--- src/rtl/mem_wb_pipe_stage.sv ---
// MEM/WB stage with 2-entry skid buffer; accepted data is visible one cycle after accept.
// Backpressure: registered in_ready drops while both entries are held; a cache miss blocks capture.
module mem_wb_pipe_stage #(
    parameter int DATA_W = 32,
    parameter int ADDR_W = 5,
    parameter int CTRL_W = 2,
    parameter int CNT_W  = 16
) (
    input  logic              clk,
    input  logic              rst,
    input  logic              in_valid,
    output logic              in_ready,
    input  logic              hit,
    input  logic              flush,
    input  logic [DATA_W-1:0] alu_in,
    input  logic [DATA_W-1:0] mem_in,
    input  logic [ADDR_W-1:0] wreg_in,
    input  logic [CTRL_W-1:0] ctrl_in,
    output logic              out_valid,
    input  logic              out_ready,
    output logic [DATA_W-1:0] alu_out,
    output logic [DATA_W-1:0] mem_out,
    output logic [ADDR_W-1:0] wreg_out,
    output logic [CTRL_W-1:0] ctrl_out,
    output logic [CNT_W-1:0]  stall_cnt
);
    typedef enum logic [1:0] {EMPTY = 2'd0, ONE = 2'd1, TWO = 2'd2} state_t;

    state_t            state_q, state_d;
    logic              in_ready_q;
    logic [DATA_W-1:0] m_alu_q, m_mem_q, s_alu_q, s_mem_q;
    logic [ADDR_W-1:0] m_wreg_q, s_wreg_q;
    logic [CTRL_W-1:0] m_ctrl_q, s_ctrl_q;
    logic [CNT_W-1:0]  stall_q;

    logic accept, pop, miss;
    logic load_m, load_s, shift_s, clr_ctrl;

    always_comb begin
        accept   = in_valid & in_ready_q & hit;
        pop      = (state_q != EMPTY) & out_ready;
        miss     = in_valid & in_ready_q & ~hit;
        state_d  = state_q;
        load_m   = 1'b0;
        load_s   = 1'b0;
        shift_s  = 1'b0;
        clr_ctrl = 1'b0;
        if (flush) begin
            state_d  = EMPTY;
            clr_ctrl = 1'b1;
        end else begin
            case (state_q)
                EMPTY: begin
                    if (accept) begin
                        load_m  = 1'b1;
                        state_d = ONE;
                    end
                end
                ONE: begin
                    if (accept && pop) begin
                        load_m = 1'b1;
                    end else if (accept) begin
                        load_s  = 1'b1;
                        state_d = TWO;
                    end else if (pop) begin
                        clr_ctrl = 1'b1;
                        state_d  = EMPTY;
                    end
                end
                TWO: begin
                    if (pop) begin
                        shift_s = 1'b1;
                        state_d = ONE;
                    end
                end
                default: state_d = EMPTY;
            endcase
        end
    end

    always_ff @(posedge clk) begin
        if (rst) begin
            state_q    <= EMPTY;
            in_ready_q <= 1'b1;
            m_alu_q    <= '0;
            m_mem_q    <= '0;
            m_wreg_q   <= '0;
            m_ctrl_q   <= '0;
            s_alu_q    <= '0;
            s_mem_q    <= '0;
            s_wreg_q   <= '0;
            s_ctrl_q   <= '0;
            stall_q    <= '0;
        end else begin
            state_q    <= state_d;
            in_ready_q <= (state_d != TWO);
            // Data fields keep their last value when draining; only ctrl is zeroed.
            if (load_m) begin
                m_alu_q  <= alu_in;
                m_mem_q  <= mem_in;
                m_wreg_q <= wreg_in;
                m_ctrl_q <= ctrl_in;
            end else if (shift_s) begin
                m_alu_q  <= s_alu_q;
                m_mem_q  <= s_mem_q;
                m_wreg_q <= s_wreg_q;
                m_ctrl_q <= s_ctrl_q;
            end else if (clr_ctrl) begin
                m_ctrl_q <= '0;
            end
            if (load_s) begin
                s_alu_q  <= alu_in;
                s_mem_q  <= mem_in;
                s_wreg_q <= wreg_in;
                s_ctrl_q <= ctrl_in;
            end
            if (miss && (stall_q != {CNT_W{1'b1}})) begin
                stall_q <= stall_q + CNT_W'(1);
            end
        end
    end

    assign in_ready  = in_ready_q;
    assign out_valid = (state_q != EMPTY);
    assign alu_out   = m_alu_q;
    assign mem_out   = m_mem_q;
    assign wreg_out  = m_wreg_q;
    assign ctrl_out  = m_ctrl_q;
    assign stall_cnt = stall_q;

endmodule
--- config.mk ---
export PLATFORM = asap7
export DESIGN_NAME = mem_wb_pipe_stage
export DESIGN_NICKNAME = d
export VERILOG_FILES = /design/src/rtl/mem_wb_pipe_stage.sv
export SDC_FILE = /design/constraint.sdc
export NUM_CORES = 1
export LEC_CHECK = 0
export ABC_AREA = 1
export BUFFER_PORTS_ARGS = -buffer_cell BUFx2_ASAP7_75t_R
export CORE_MARGIN = 1.2
export CORE_UTILIZATION = 36
export CORNER = WC
export CTS_CLUSTER_SIZE = 14
export DETAILED_ROUTE_END_ITERATION = 6
export PLACE_DENSITY = 0.59
export SLEW_MARGIN = 20
export SYNTH_ARGS = -nofsm -noshare
export SYNTH_HDL_FRONTEND = slang
export SYNTH_SLANG_ARGS = --single-unit
export TNS_END_PERCENT = 30
--- constraint.sdc ---
# times in ps, capacitances in fF
create_clock -name clk -period 609 [get_ports clk]
set_input_delay 91.35 -clock clk [delete_from_list [all_inputs] [get_ports clk]]
set_output_delay 91.35 -clock clk [all_outputs]
set_load 0.5 [all_outputs]
### Word-level counts from Yosys, hierarchy flattened

Cells that the tools add are included.

* equal/unequal tests: 4
* bitwise gates (word level): 5
* add/subtract/negate cells: 1
* reductions and logical operators: 6
* mux-type cells: 30

Operators by type and width (count)
* two-way mux 32 bit: 4
* two-way mux 2 bit: 9
* adder 16 x 1 -> 16 bit (second input constant): 1
* != test 16 bit (second input constant): 1
* two-way mux 1 bit: 13
* two-way mux 5 bit: 2
* case mux 2 bit (3 select lines): 1
* bitwise AND 1 bit: 4
* nonzero test 2 bit: 2
* nonzero test 3 bit: 1
* == test 2 x 1 -> 1 bit (second input constant): 1
* == test 2 bit (second input constant): 1
* logical AND 1 bit: 2
* zero test 2 bit: 1
* != test 2 bit (second input constant): 1
* case mux 1 bit (2 select lines): 1
* NOT 1 bit: 1

* output and inout port bits: 89
* flip-flop bits (word level): 161

### Longest topological paths before layout

Gate-level depths: netlist of run 1.

* depth in word-level cells: 10
* gate-level depth with buffers: 10
* gate-level depth less buffers: 9

### Worst setup path before layout of run 1

OpenSTA, ideal clock, no wires.

* path kind: register -> register
* from: register stall_q[0] (netlist: stall_cnt[0])
* to: register stall_q[7] (netlist: stall_cnt[7])
* slack: 140.8 ps
* arrival time: 438.3 ps
* period minus slack after synthesis: 468.2 ps
* stages on the path, launching flop included: 10
* path buffers: 1
* required time: 579.1 ps
* setup time: 29.9 ps
* cells stage by stage: DFFHQNx1 > NOR2x2 > NAND2x2 > NOR2x2 > NAND2x2 > NOR2x2 > AOI21x1 > BUFx6f > OAI21x1 > AOI21x1

* longest elaborated chain between the ends: 2

Ends and longest elaborated chain
* start: declaration: RTL line 34 `logic [CNT_W-1:0] stall_q;`
* start signal: assignment: RTL line 118 `stall_q <= stall_q + CNT_W'(1);`
* branches (longest 2 deep; another with adder 16 x 1 -> 16 bit)

Parallel ways; which one is timed is not known.
A chain may end at the register's enable or synchronous reset.

### Final worst setup path of run 1

* from: register state_q[1]
* to: register m_alu_q[9] (netlist: alu_out[9])

* longest elaborated chain between the ends: 7

Ends and longest elaborated chain
* start: declaration: RTL line 29 `state_t state_q, state_d;`
* start signal: assignment: RTL line 95 `state_q <= state_d;`
* nonzero test 2 bit: RTL line 41 `pop = (state_q != EMPTY) & out_ready;`
* bitwise AND 1 bit: RTL line 41
* logical AND 1 bit: RTL line 60 `if (accept && pop) begin`
* two-way mux 1 bit: RTL line 60
* case mux 1 bit (2 select lines): RTL line 52 `case (state_q)`
* two-way mux 1 bit: RTL line 48 `if (flush) begin`
* two-way mux 32 bit or nonzero test 2 bit (tied branches)
* end signal: assignment: RTL line 99 `m_alu_q <= alu_in;`
* end signal: assignment: RTL line 104 `m_alu_q <= s_alu_q;`
* end: declaration: RTL line 31 `logic [DATA_W-1:0] m_alu_q, m_mem_q, s_alu_q, s_mem_q;`

Parallel ways exist; a longest one is shown, timed or not.

==> flow_summary_export.csv, run 1 <==
group,metric,value,unit
power_and_ir_drop,peakVddDrop,1.693,mV
synth,seq_area_frac_synth,0.3938,
timing,fin_crit_sh,0.8141,
timing,hold_viol,0,
min_path,hp-class,"primary input to flop",
synth,netlist_instances,1001,
timing,slew_headroom,-0.001118,
timing,setup_viol,0,
grt,grt_max_degree,76,
critical_path,worstSetupEndpointType,"flop",
grt,grt_overflow,0,
critical_path,crit_top_cell,"AOI21x1",
clock_tree,insertion_delay,126,ps
clock_tree,cts.path.max_buffers,2,
grt,grt_pass1_vias,7768,
place,dp.cells,1255,
place,numPortBuffers,165,
timing,skew,8.402,ps
clock_tree,cts.sinks,161,
routing,detail_route.first_pass.iterations,4,
critical_path,critPathRequiredTime,711,ps
final_layout,instances_no_fill,1291,
critical_path,cpPeakStageDelay,103,ps
floorplanning,die_w,20.60,µm
routing,via_per_inst,6.184,
synth,async_reset_ff_frac,0,
synth,synthTopCellsByCount,"INVx1 (239), AOI21x1 (230), DFFHQNx1 (161)",
clock_tree,cts_tree,"done",
job,max-cap-violations,0,
critical_path,crit_type,"flop to flop",
synth,synth_top_flop_cell,"DFFHQNx1",
final_layout,final_util,0.4288,
final_layout,diodes,0,
routing,ant_nets,0,
routing,wire_per_inst,1.761,µm
synth,syn_avg_cell_area,0.1191,µm²
timing,final_max_slew_viol_count,3,
synth,syn_nets,1078,
timing,rsz0062_at_grt,"no",
synth,yosysMostFrequentCell,"INVx1",
floorplanning,ios,166,
status,outcome,"finished with violations",
synth,ys_ff_latch,161,
critical_path,cp_num_buf_inv,3,
routing,num_vias,7983,
timing,fin_tns_setup,0,ps
final_layout,final_area,138.6,µm²
grt,grt_use_total,0.06719,
timing,fmax,2.017,GHz
synth,yosys-top-cells-area,"DFFHQNx1 (39%), AOI21x1 (23%), INVx1 (8.8%)",
place,placed_area,132.2,µm²
synth,syn_area,119.2,µm²
clock_tree,numCtsBuffers,17,
critical_path,path_max_fanout,60,
final_layout,final_net_count,1223,
floorplanning,fp.dieH,20.60,µm
floorplanning,initial_utilization,0.3687,
floorplanning,core,323.3,µm²
grt,grt_pass1_wl,3744,µm
critical_path,startpoint_type,"flop",
routing,drtIter0Drc,132,
status,violations,"max-slew violations",
timing,tightest_slew,320.4,ps
critical_path,cp_slowest_cell,"BUFx2",
synth,synth_top_area_frac,0.3938,
synth,synth_area_leader_cell,"DFFHQNx1",
clock_tree,htreeDepth,4,
synth,synth_cell_types,26,
final_layout,drive_gt1_frac,0.2804,
final_layout,nFillCells,1705,
routing,drc,0,
timing,fin_crit,495.8,ps
critical_path,arrival,597,ps
final_layout,syn2layout_area_growth,16.29,%
power_and_ir_drop,power.density,4103,mW/mm²
routing,wl,2274,µm
place,routabilityCongestion,0.5185,
place,dp_hpwl,1612,µm
critical_path,path_delay_family,"buffers and inverters",
critical_path,crit_chain,"INVx1 > AND3x1 > NAND2x1 > BUFx6f > BUFx2 > AOI21x1 > AOI21x1",
clock_tree,clk_pin_slew,29,ps
floorplanning,rows,66,
floorplanning,dieArea,424.3,µm²
synth,yosysWarnings,1,
power_and_ir_drop,p_leak,1698,nW
clock_tree,cts_root_buf,"BUFx4",
-- flip-flops by register name, summed over array words and instances, names as in the netlist --
signal and flops:
alu_out 32, ctrl_out 2, in_ready 1, mem_out 32, s_alu_q 32, s_ctrl_q 2, s_mem_q 32, s_wreg_q 5
stall_cnt 16, state_q 2, wreg_out 5
-- logic make-up after synthesis --
group           after synthesis  share of synthesized area
compound gates              381                     0.3480
buf+inv                     309                     0.1348
flops                       161                     0.3938
simple gates                140                     0.1099
xor+xnor                     10                    0.01345
-- report_power, final --
group | switching [mW] | internal (mW) | total (mW)
clock | 0.104 | 0.144 | 0.248
sequential | 0.00197 | 0.255 | 0.258
combinational | 0.0341 | 0.0282 | 0.0635
-- path summary, 6_finish.rpt --
check	startpoint	end	slack [ps]	cells past startpoint
worst max-delay path	state_q[1]	alu_out[9]	113	7
worst min register to register	s_mem_q[8]	mem_out[8]	94	3
worst min-delay path	alu_in[10]	s_alu_q[10]	19	4
worst max register to register	state_q[1]	alu_out[9]	113	7
-- placed cells by master (no fill, tap or decap), drive strengths merged --
cell and count:
AOI21 230, NAND3 4, AO21 69, AND4 1, OAI21 7, CKINVDC 1
OR4 1, OR3 1, AOI22 2, NOR2 18, INV 253, BUF 213
DFFHQN 161, OA21 72, AND3 9, XOR2 10, NOR3 1, NAND2 99
AOI211 1, AND2 6
-- area by class of cell --
cell class,count,area (µm²),area share
repair buffers,191,14.64,0.1056
inverters,244,10.83,0.07814
clock inverters,10,1.210,0.008729
multi-input cells,531,56.21,0.4054
clock buffers,22,4.957,0.03576
well taps,132,3.849,0.02776
flip-flops and latches,161,46.95,0.3386
-- through the flow --
| step | hold WS, ps | power (mW) | setup slack (ps) |
|---|---|---|---|
| after floorplan | 85.14 | 0.3128 | 140.8 |
| after global placement | 99.81 | 0.3301 | 121.0 |
| after detailed placement | 100.4 | 0.3303 | 115.8 |
| after CTS | 2.861 | 0.5736 | 110.6 |
| after global routing | 10.33 | 0.5855 | 88.70 |
| final | 19.01 | 0.5689 | 113.2 |
-- routing by layer --
metal,global-route usage,vias to the layer above,routed length [µm]
M1,-,3398,-
M2,0.1488,4170,955
M3,0.1286,301,1053
M4,0.02598,114,157
M5,0.02541,0,107
M6,0,0,0
M7,0,-,0
-- worst reg2reg max path: stages (launching register included) --
cell and delay [ps]:
DFFHQNx1 95, INVx1 34, AND3x1 38, NAND2x1 38, BUFx6f 67, BUFx2 149
AOI21x1 30, AOI21x1 21
-- what timing repair did --
item,in CTS,in global routing
hold buffers,3,1
endpoints found under the hold margin,2,1
setup buffers,0,0
gates resized for setup,0,0
No activity file was read; power rests on OpenSTA's default activity.
==> run 2, diff against run 1 <==
--- a/config.mk
+++ b/config.mk
@@ -12,7 +12,7 @@
 export CORNER = WC
 export CTS_CLUSTER_SIZE = 14
 export DETAILED_ROUTE_END_ITERATION = 6
-export PLACE_DENSITY = 0.59
+export PLACE_DENSITY = 0.61
 export SLEW_MARGIN = 20
 export SYNTH_ARGS = -nofsm -noshare
 export SYNTH_HDL_FRONTEND = slang
==> constraint.sdc (replaced) <==
# times in ps, capacitances in fF
create_clock -name clk -period 430 [get_ports clk]
set_input_delay 64.5 -clock clk [delete_from_list [all_inputs] [get_ports clk]]
set_output_delay 64.5 -clock clk [all_outputs]
set_load 0.5 [all_outputs]
==> run 2 against run 1 <==
  * The flow now finishes without violations
  * Sequential share of layout area fell by 2.1 points
  * Critical path depth is 1 higher
  * Utilization increased by 2.8 points
  * Non-clock buffer count is 105 higher
  * Critical path type unchanged
  * Largest power group unchanged
  * Highest routed layer unchanged
==> flow_summary_export.csv, run 2 (synthesis results as in run 1) <==
group,metric,value,unit
power_and_ir_drop,p_total,0.7924,mW
power_and_ir_drop,power.density,5360,mW/mm²
routing,num_vias,8544,
clock_tree,htreeDepth,4,
timing,tightest_slew,123.0,ps
clock_tree,clk_pin_slew,28,ps
place,numPortBuffers,165,
final_layout,syn2layout_area_growth,23.99,%
clock_tree,insertion_delay,126,ps
power_and_ir_drop,p_switching,0.2082,mW
final_layout,final_util,0.4572,
critical_path,r2r_cells,8,
status,outcome,"finished clean",
min_path,min_to,"stall_cnt[15]",
floorplanning,core,323.3,µm²
critical_path,arrival,504,ps
final_layout,diodes,0,
final_layout,mostFrequentLayoutCells,"BUFx2 (260), INVx1 (238), AOI21x1 (230)",
clock_tree,cts.sinks,161,
critical_path,rr_endpoint,"alu_out[1]",
min_path,min_from,"rst",
timing,setup_ws,28.04,ps
clock_tree,cts.path.max_buffers,2,
floorplanning,die_w,20.60,µm
grt,grt_pass1_vias,8169,
grt,grt_pass1_wl,3861,µm
final_layout,drive_gt1_frac,0.3407,
place,post-place-ws,14.78,ps
routing,top_layer,"M5",
critical_path,startpoint_type,"flop",
critical_path,r2r_start,"in_ready",
timing,final_max_slew_viol_count,0,
critical_path,cp_num_buf_inv,3,
power_and_ir_drop,swShare,0.2627,
timing,rsz0062_at_grt,"no",
timing,hold_viol,0,
critical_path,crit_type,"flop to flop",
power_and_ir_drop,p_leak,1891,nW
critical_path,cpPeakStageDelay,77,ps
power_and_ir_drop,pwr-share-seq,0.460,
routing,wire_per_inst,1.692,µm
grt,grt_overflow,0,
power_and_ir_drop,power.internal,0.5823,mW
min_path,whs_path_depth,3,
place,dp_hpwl,1718,µm
routing,drtIter0Drc,114,
power_and_ir_drop,power.share.clock,0.412,
floorplanning,dieArea,424.3,µm²
timing,skew,8.493,ps
critical_path,path_max_fanout,13,
place,routabilityCongestion,0.5360,
power_and_ir_drop,p_comb_frac,0.128,
floorplanning,initial_utilization,0.3687,
clock_tree,cts_tree,"done",
routing,wirelength_m2,1008,µm
grt,grt_use_total,0.06893,
timing,slew_headroom,0.6156,
routing,dr_wl_m3,1092,µm
critical_path,critPathRequiredTime,532,ps
final_layout,final_common_cell,"BUFx2",
critical_path,cp_slowest_cell,"DFFHQNx1",
timing,fin_crit,402.0,ps
place,dp.cells,1283,
floorplanning,rows,66,
critical_path,path_delay_family,"simple AND/OR/NAND/NOR gates",
critical_path,worstSetupEndpointType,"flop",
final_layout,instances_no_fill,1397,
routing,drc,0,
min_path,hp-class,"primary input to flop",
timing,fin_tns_setup,0,ps
timing,fmax,2.488,GHz
critical_path,rrSetupSlack,28,ps
timing,fin_crit_sh,0.9348,
routing,ant_nets,0,
routing,detail_route.first_pass.iterations,3,
grt,grt_max_degree,47,
routing,via_per_inst,6.116,
clock_tree,numCtsBuffers,17,
power_and_ir_drop,peakVddDrop,1.973,mV
final_layout,final_net_count,1329,
timing,setup_viol,0,
job,max-cap-violations,0,
routing,wl,2364,µm
critical_path,crit_chain,"INVx1 > AND3x1 > AND3x1 > AND2x2 > BUFx6f > BUFx5 > AOI21x1 > AOI21x1",
floorplanning,ios,166,
clock_tree,cts_root_buf,"BUFx4",
routing,wl_m4,158,µm
floorplanning,fp.dieH,20.60,µm
-- run 2: changes by cell type in the layout (fill, tap and decap cells not counted), sizes merged --
cell | previous run | this run
BUF | 213 | 316
INV | 253 | 254
CKINVDC | 1 | 3
-- run 2: power groups by stage --
| stage | registers, mW | logic, mW | clock network (mW) |
|---|---|---|---|
| 6_report | 0.365 | 0.101 | 0.327 |
| 5_1_grt | 0.365 | 0.108 | 0.344 |
| 4_1_cts | 0.365 | 0.102 | 0.333 |
| 3_5_place_dp | 0.377 | 0.0925 | 0 |
| 3_3_place_gp | 0.377 | 0.0923 | 0 |
| 2_1_floorplan | 0.377 | 0.0654 | 0 |
-- run 2: worst max-delay path by stage --
stage	startpoint	to	slack, ps	cells past startpoint
finish	in_ready	alu_out[1]	28	8
global route	in_ready	alu_out[13]	7	8
CTS	stall_cnt[2]	stall_cnt[15]	5	9
detailed placement	stall_cnt[2]	stall_cnt[15]	15	9
global placement	stall_cnt[2]	stall_cnt[15]	18	9
floorplan	stall_cnt[0]	stall_cnt[7]	-33	9
-- run 2: worst register-to-register path: stages (launching register included) --
cell and delay (ps):
DFFHQNx1 77, INVx1 26, AND3x1 45, AND3x1 49
AND2x2 43, BUFx6f 39, BUFx5 58, AOI21x1 23
AOI21x1 19
-- run 2: cell type report --
cell class	instances	area, µm²
multi-input combinational	531	56.21
clock inverter	12	2.027
clock buffer	20	4.082
timing repair inverter	1	0.07290
timing repair buffer	296	23.81
tap	132	3.849
fill	1682	175.5
sequential	161	46.95
inverter	244	10.83
-- run 2: metal layers --
layer	global-route usage	vias up
M5	0.02551	0
M3	0.1300	322
M4	0.02371	118
M7	0	-
M2	0.1582	4494
M6	0	0
M1	-	3610
-- run 2: per-stage QoR --
step	hold WS [ps]	instance area [µm²]
2_1_floorplan	58.29	119.2
3_3_place_gp	91.55	135.5
3_5_place_dp	91.33	135.5
4_1_cts	0.4204	147.2
5_1_grt	8.409	147.8
6_report	12.95	147.8
-- run 2: repair_timing --
item	in CTS	in global routing
setup endpoints to repair	0	17
gates resized for setup	0	3
endpoints found under the hold margin	147	1
setup buffers	0	4
hold buffers	76	1
==> run 3, diff against run 2 <==
--- a/config.mk
+++ b/config.mk
@@ -12,7 +12,7 @@
 export CORNER = WC
 export CTS_CLUSTER_SIZE = 14
 export DETAILED_ROUTE_END_ITERATION = 6
-export PLACE_DENSITY = 0.61
+export PLACE_DENSITY_LB_ADDON = 0.2
 export SLEW_MARGIN = 20
 export SYNTH_ARGS = -nofsm -noshare
 export SYNTH_HDL_FRONTEND = slang
==> constraint.sdc (replaced) <==
# times in ps, capacitances in fF
create_clock -name clk -period 438 [get_ports clk]
set_input_delay 65.7 -clock clk [delete_from_list [all_inputs] [get_ports clk]]
set_output_delay 65.7 -clock clk [all_outputs]
set_load 0.5 [all_outputs]
==> run 3 against run 2 <==
  * Die area stayed put
  * Clock skew is 1.7 ps higher
  * Sequential cell count stayed put
  * Design area is 0.44% lower
  * Non-clock buffer count is 13 lower
  * Utilization is 0.20 points lower
  * Power is 5.5% higher
  * Wire length is 1.2% lower
  * Clock-buffer cell count is 4 higher
  * Combinational power hardly changed
  * Critical path depth is 1 higher
  * Critical endpoint is now ctrl_out[1]
==> flow_summary_export.csv, run 3 (synthesis results as in run 1) <==
group,metric,value,unit
final_layout,final_net_count,1315,
final_layout,register_area,46.95,µm²
place,placed_area,134.3,µm²
critical_path,cp-startpoint,"in_ready",
critical_path,crit_type,"flop to flop",
final_layout,multiInputGateArea,56.35,µm²
power_and_ir_drop,power.density,5678,mW/mm²
routing,num_vias,8236,
timing,setup_viol,0,
critical_path,rr_endpoint,"ctrl_out[1]",
status,outcome,"finished clean",
floorplanning,dieArea,424.3,µm²
critical_path,path_max_fanout,12,
floorplanning,initial_utilization,0.3687,
routing,dr_wl_m3,1073,µm
place,numPortBuffers,165,
critical_path,arrival,523,ps
critical_path,cp_slowest_cell,"DFFHQNx1",
power_and_ir_drop,p_total,0.8357,mW
final_layout,drive_gt1_frac,0.3357,
power_and_ir_drop,power.internal,0.6360,mW
routing,detail_route.first_pass.iterations,3,
timing,tightest_slew,164.8,ps
final_layout,nFillCells,1667,
routing,drtIter0Drc,142,
floorplanning,fp.dieH,20.60,µm
critical_path,rrSetupSlack,19,ps
final_layout,final_area,147.2,µm²
min_path,whs_path_depth,3,
clock_tree,cts.sinks,161,
grt,grt_overflow,0,
timing,slew_headroom,0.4849,
clock_tree,cts_root_buf,"BUFx4",
power_and_ir_drop,pwr-share-seq,0.429,
routing,via_per_inst,5.955,
grt,grt_pass1_vias,8015,
timing,skew,10.21,ps
min_path,hp-class,"primary input to flop",
clock_tree,htreeDepth,4,
final_layout,diodes,0,
job,max-cap-violations,0,
min_path,min_from,"rst",
routing,drc,0,
critical_path,worstSetupEndpointType,"flop",
critical_path,startpoint_type,"flop",
power_and_ir_drop,swShare,0.2367,
timing,fin_crit,419.1,ps
clock_tree,cts.path.max_buffers,2,
place,routabilityCongestion,0.5248,
floorplanning,ios,166,
grt,grt_max_degree,51,
floorplanning,core,323.3,µm²
grt,grt_pass1_wl,3864,µm
routing,wl_m4,144,µm
power_and_ir_drop,p_leak,1883,nW
place,dp_hpwl,1653,µm
routing,ant_nets,0,
floorplanning,die_w,20.60,µm
routing,wirelength_m2,1021,µm
min_path,min_to,"stall_cnt[12]",
final_layout,syn2layout_area_growth,23.44,%
power_and_ir_drop,power.share.clock,0.454,
routing,wl,2335,µm
clock_tree,numCtsBuffers,17,
critical_path,critPathRequiredTime,542,ps
timing,final_max_slew_viol_count,0,
timing,fin_tns_setup,0,ps
power_and_ir_drop,p_comb_frac,0.118,
final_layout,mostFrequentLayoutCells,"BUFx2 (256), INVx1 (238), AOI21x1 (230)",
critical_path,r2r_cells,9,
clock_tree,cts_tree,"done",
final_layout,final_common_cell,"BUFx2",
timing,hold_viol,0,
timing,rsz0062_at_grt,"no",
power_and_ir_drop,p_switching,0.1978,mW
floorplanning,rows,66,
critical_path,r2r_start,"in_ready",
clock_tree,clk_pin_slew,28,ps
power_and_ir_drop,peakVddDrop,2.457,mV
critical_path,crit_chain,"INVx1 > AND3x2 > AND3x2 > AND2x2 > BUFx6f > BUFx6f > AOI22x1 > AOI21x1 > BUFx2",
timing,fmax,2.386,GHz
routing,wire_per_inst,1.688,µm
grt,grt_use_total,0.06878,
clock_tree,insertion_delay,127,ps
timing,fin_crit_sh,0.9568,
critical_path,cpPeakStageDelay,77,ps
[run 3: how the worst max path moves through the flow]
stage	to	slack, ps	depth (start not counted)
6_report	ctrl_out[1]	19	9
3_3_place_gp	stall_cnt[15]	-3	10
5_1_grt	stall_cnt[7]	1	10
3_5_place_dp	stall_cnt[15]	-11	10
2_1_floorplan	stall_cnt[7]	-25	9
4_1_cts	s_mem_q[29]	0.3	6
[run 3: metrics by stage]
step,worst slack [ps],utilization,std cells,hold WS (ps)
finish,18.90,0.4552,1383,16.87
global route,1.307,0.4552,1383,11.25
CTS,0.3073,0.4533,1378,0.4032
detailed placement,-11.36,0.4152,1270,93.14
global placement,-2.942,0.4152,1270,93.19
floorplan,-25.25,-,1001,59.49
[run 3: per-layer routing]
layer  vias up  part of all wire  track usage
M1        3582                 -            -
M2        4282              0.44       0.1618
M3         272              0.46       0.1282
M4         100             0.062      0.02408
M5           0             0.041      0.02250
M6           0                 0            0
M7           -                 0            0
[run 3: critical path, delay by kind of cell, from the launching register on]
kind,cells,cell delay (ps)
simple gates,3,142
buf+inv,4,131
flops,1,77
compound gates,2,42
[run 3: timing repair]
action / in CTS / in global routing
setup buffers: 1 / 3
hold buffers: 75 / 2
endpoints found under the setup margin: 21 / 63
resized for setup: 3 / 8
hold endpoints to repair: 139 / 2
[run 3: layout make-up]
class                   count  share of cell area
multi-input cells         531              0.3829
well taps                 132             0.02615
clock buffers              24             0.03963
flip-flops and latches    161              0.3190
inverters                 244             0.07391
clock inverters             8            0.005746
repair buffers            283              0.1527
[run 3: power groups by stage]
stage	combinational [mW]	clock, mW	sequential [mW]
after floorplan	0.0643	0	0.370
after global placement	0.0899	0	0.370
after detailed placement	0.0901	0	0.370
after CTS	0.0992	0.386	0.358
after global routing	0.105	0.396	0.358
final	0.0984	0.379	0.358
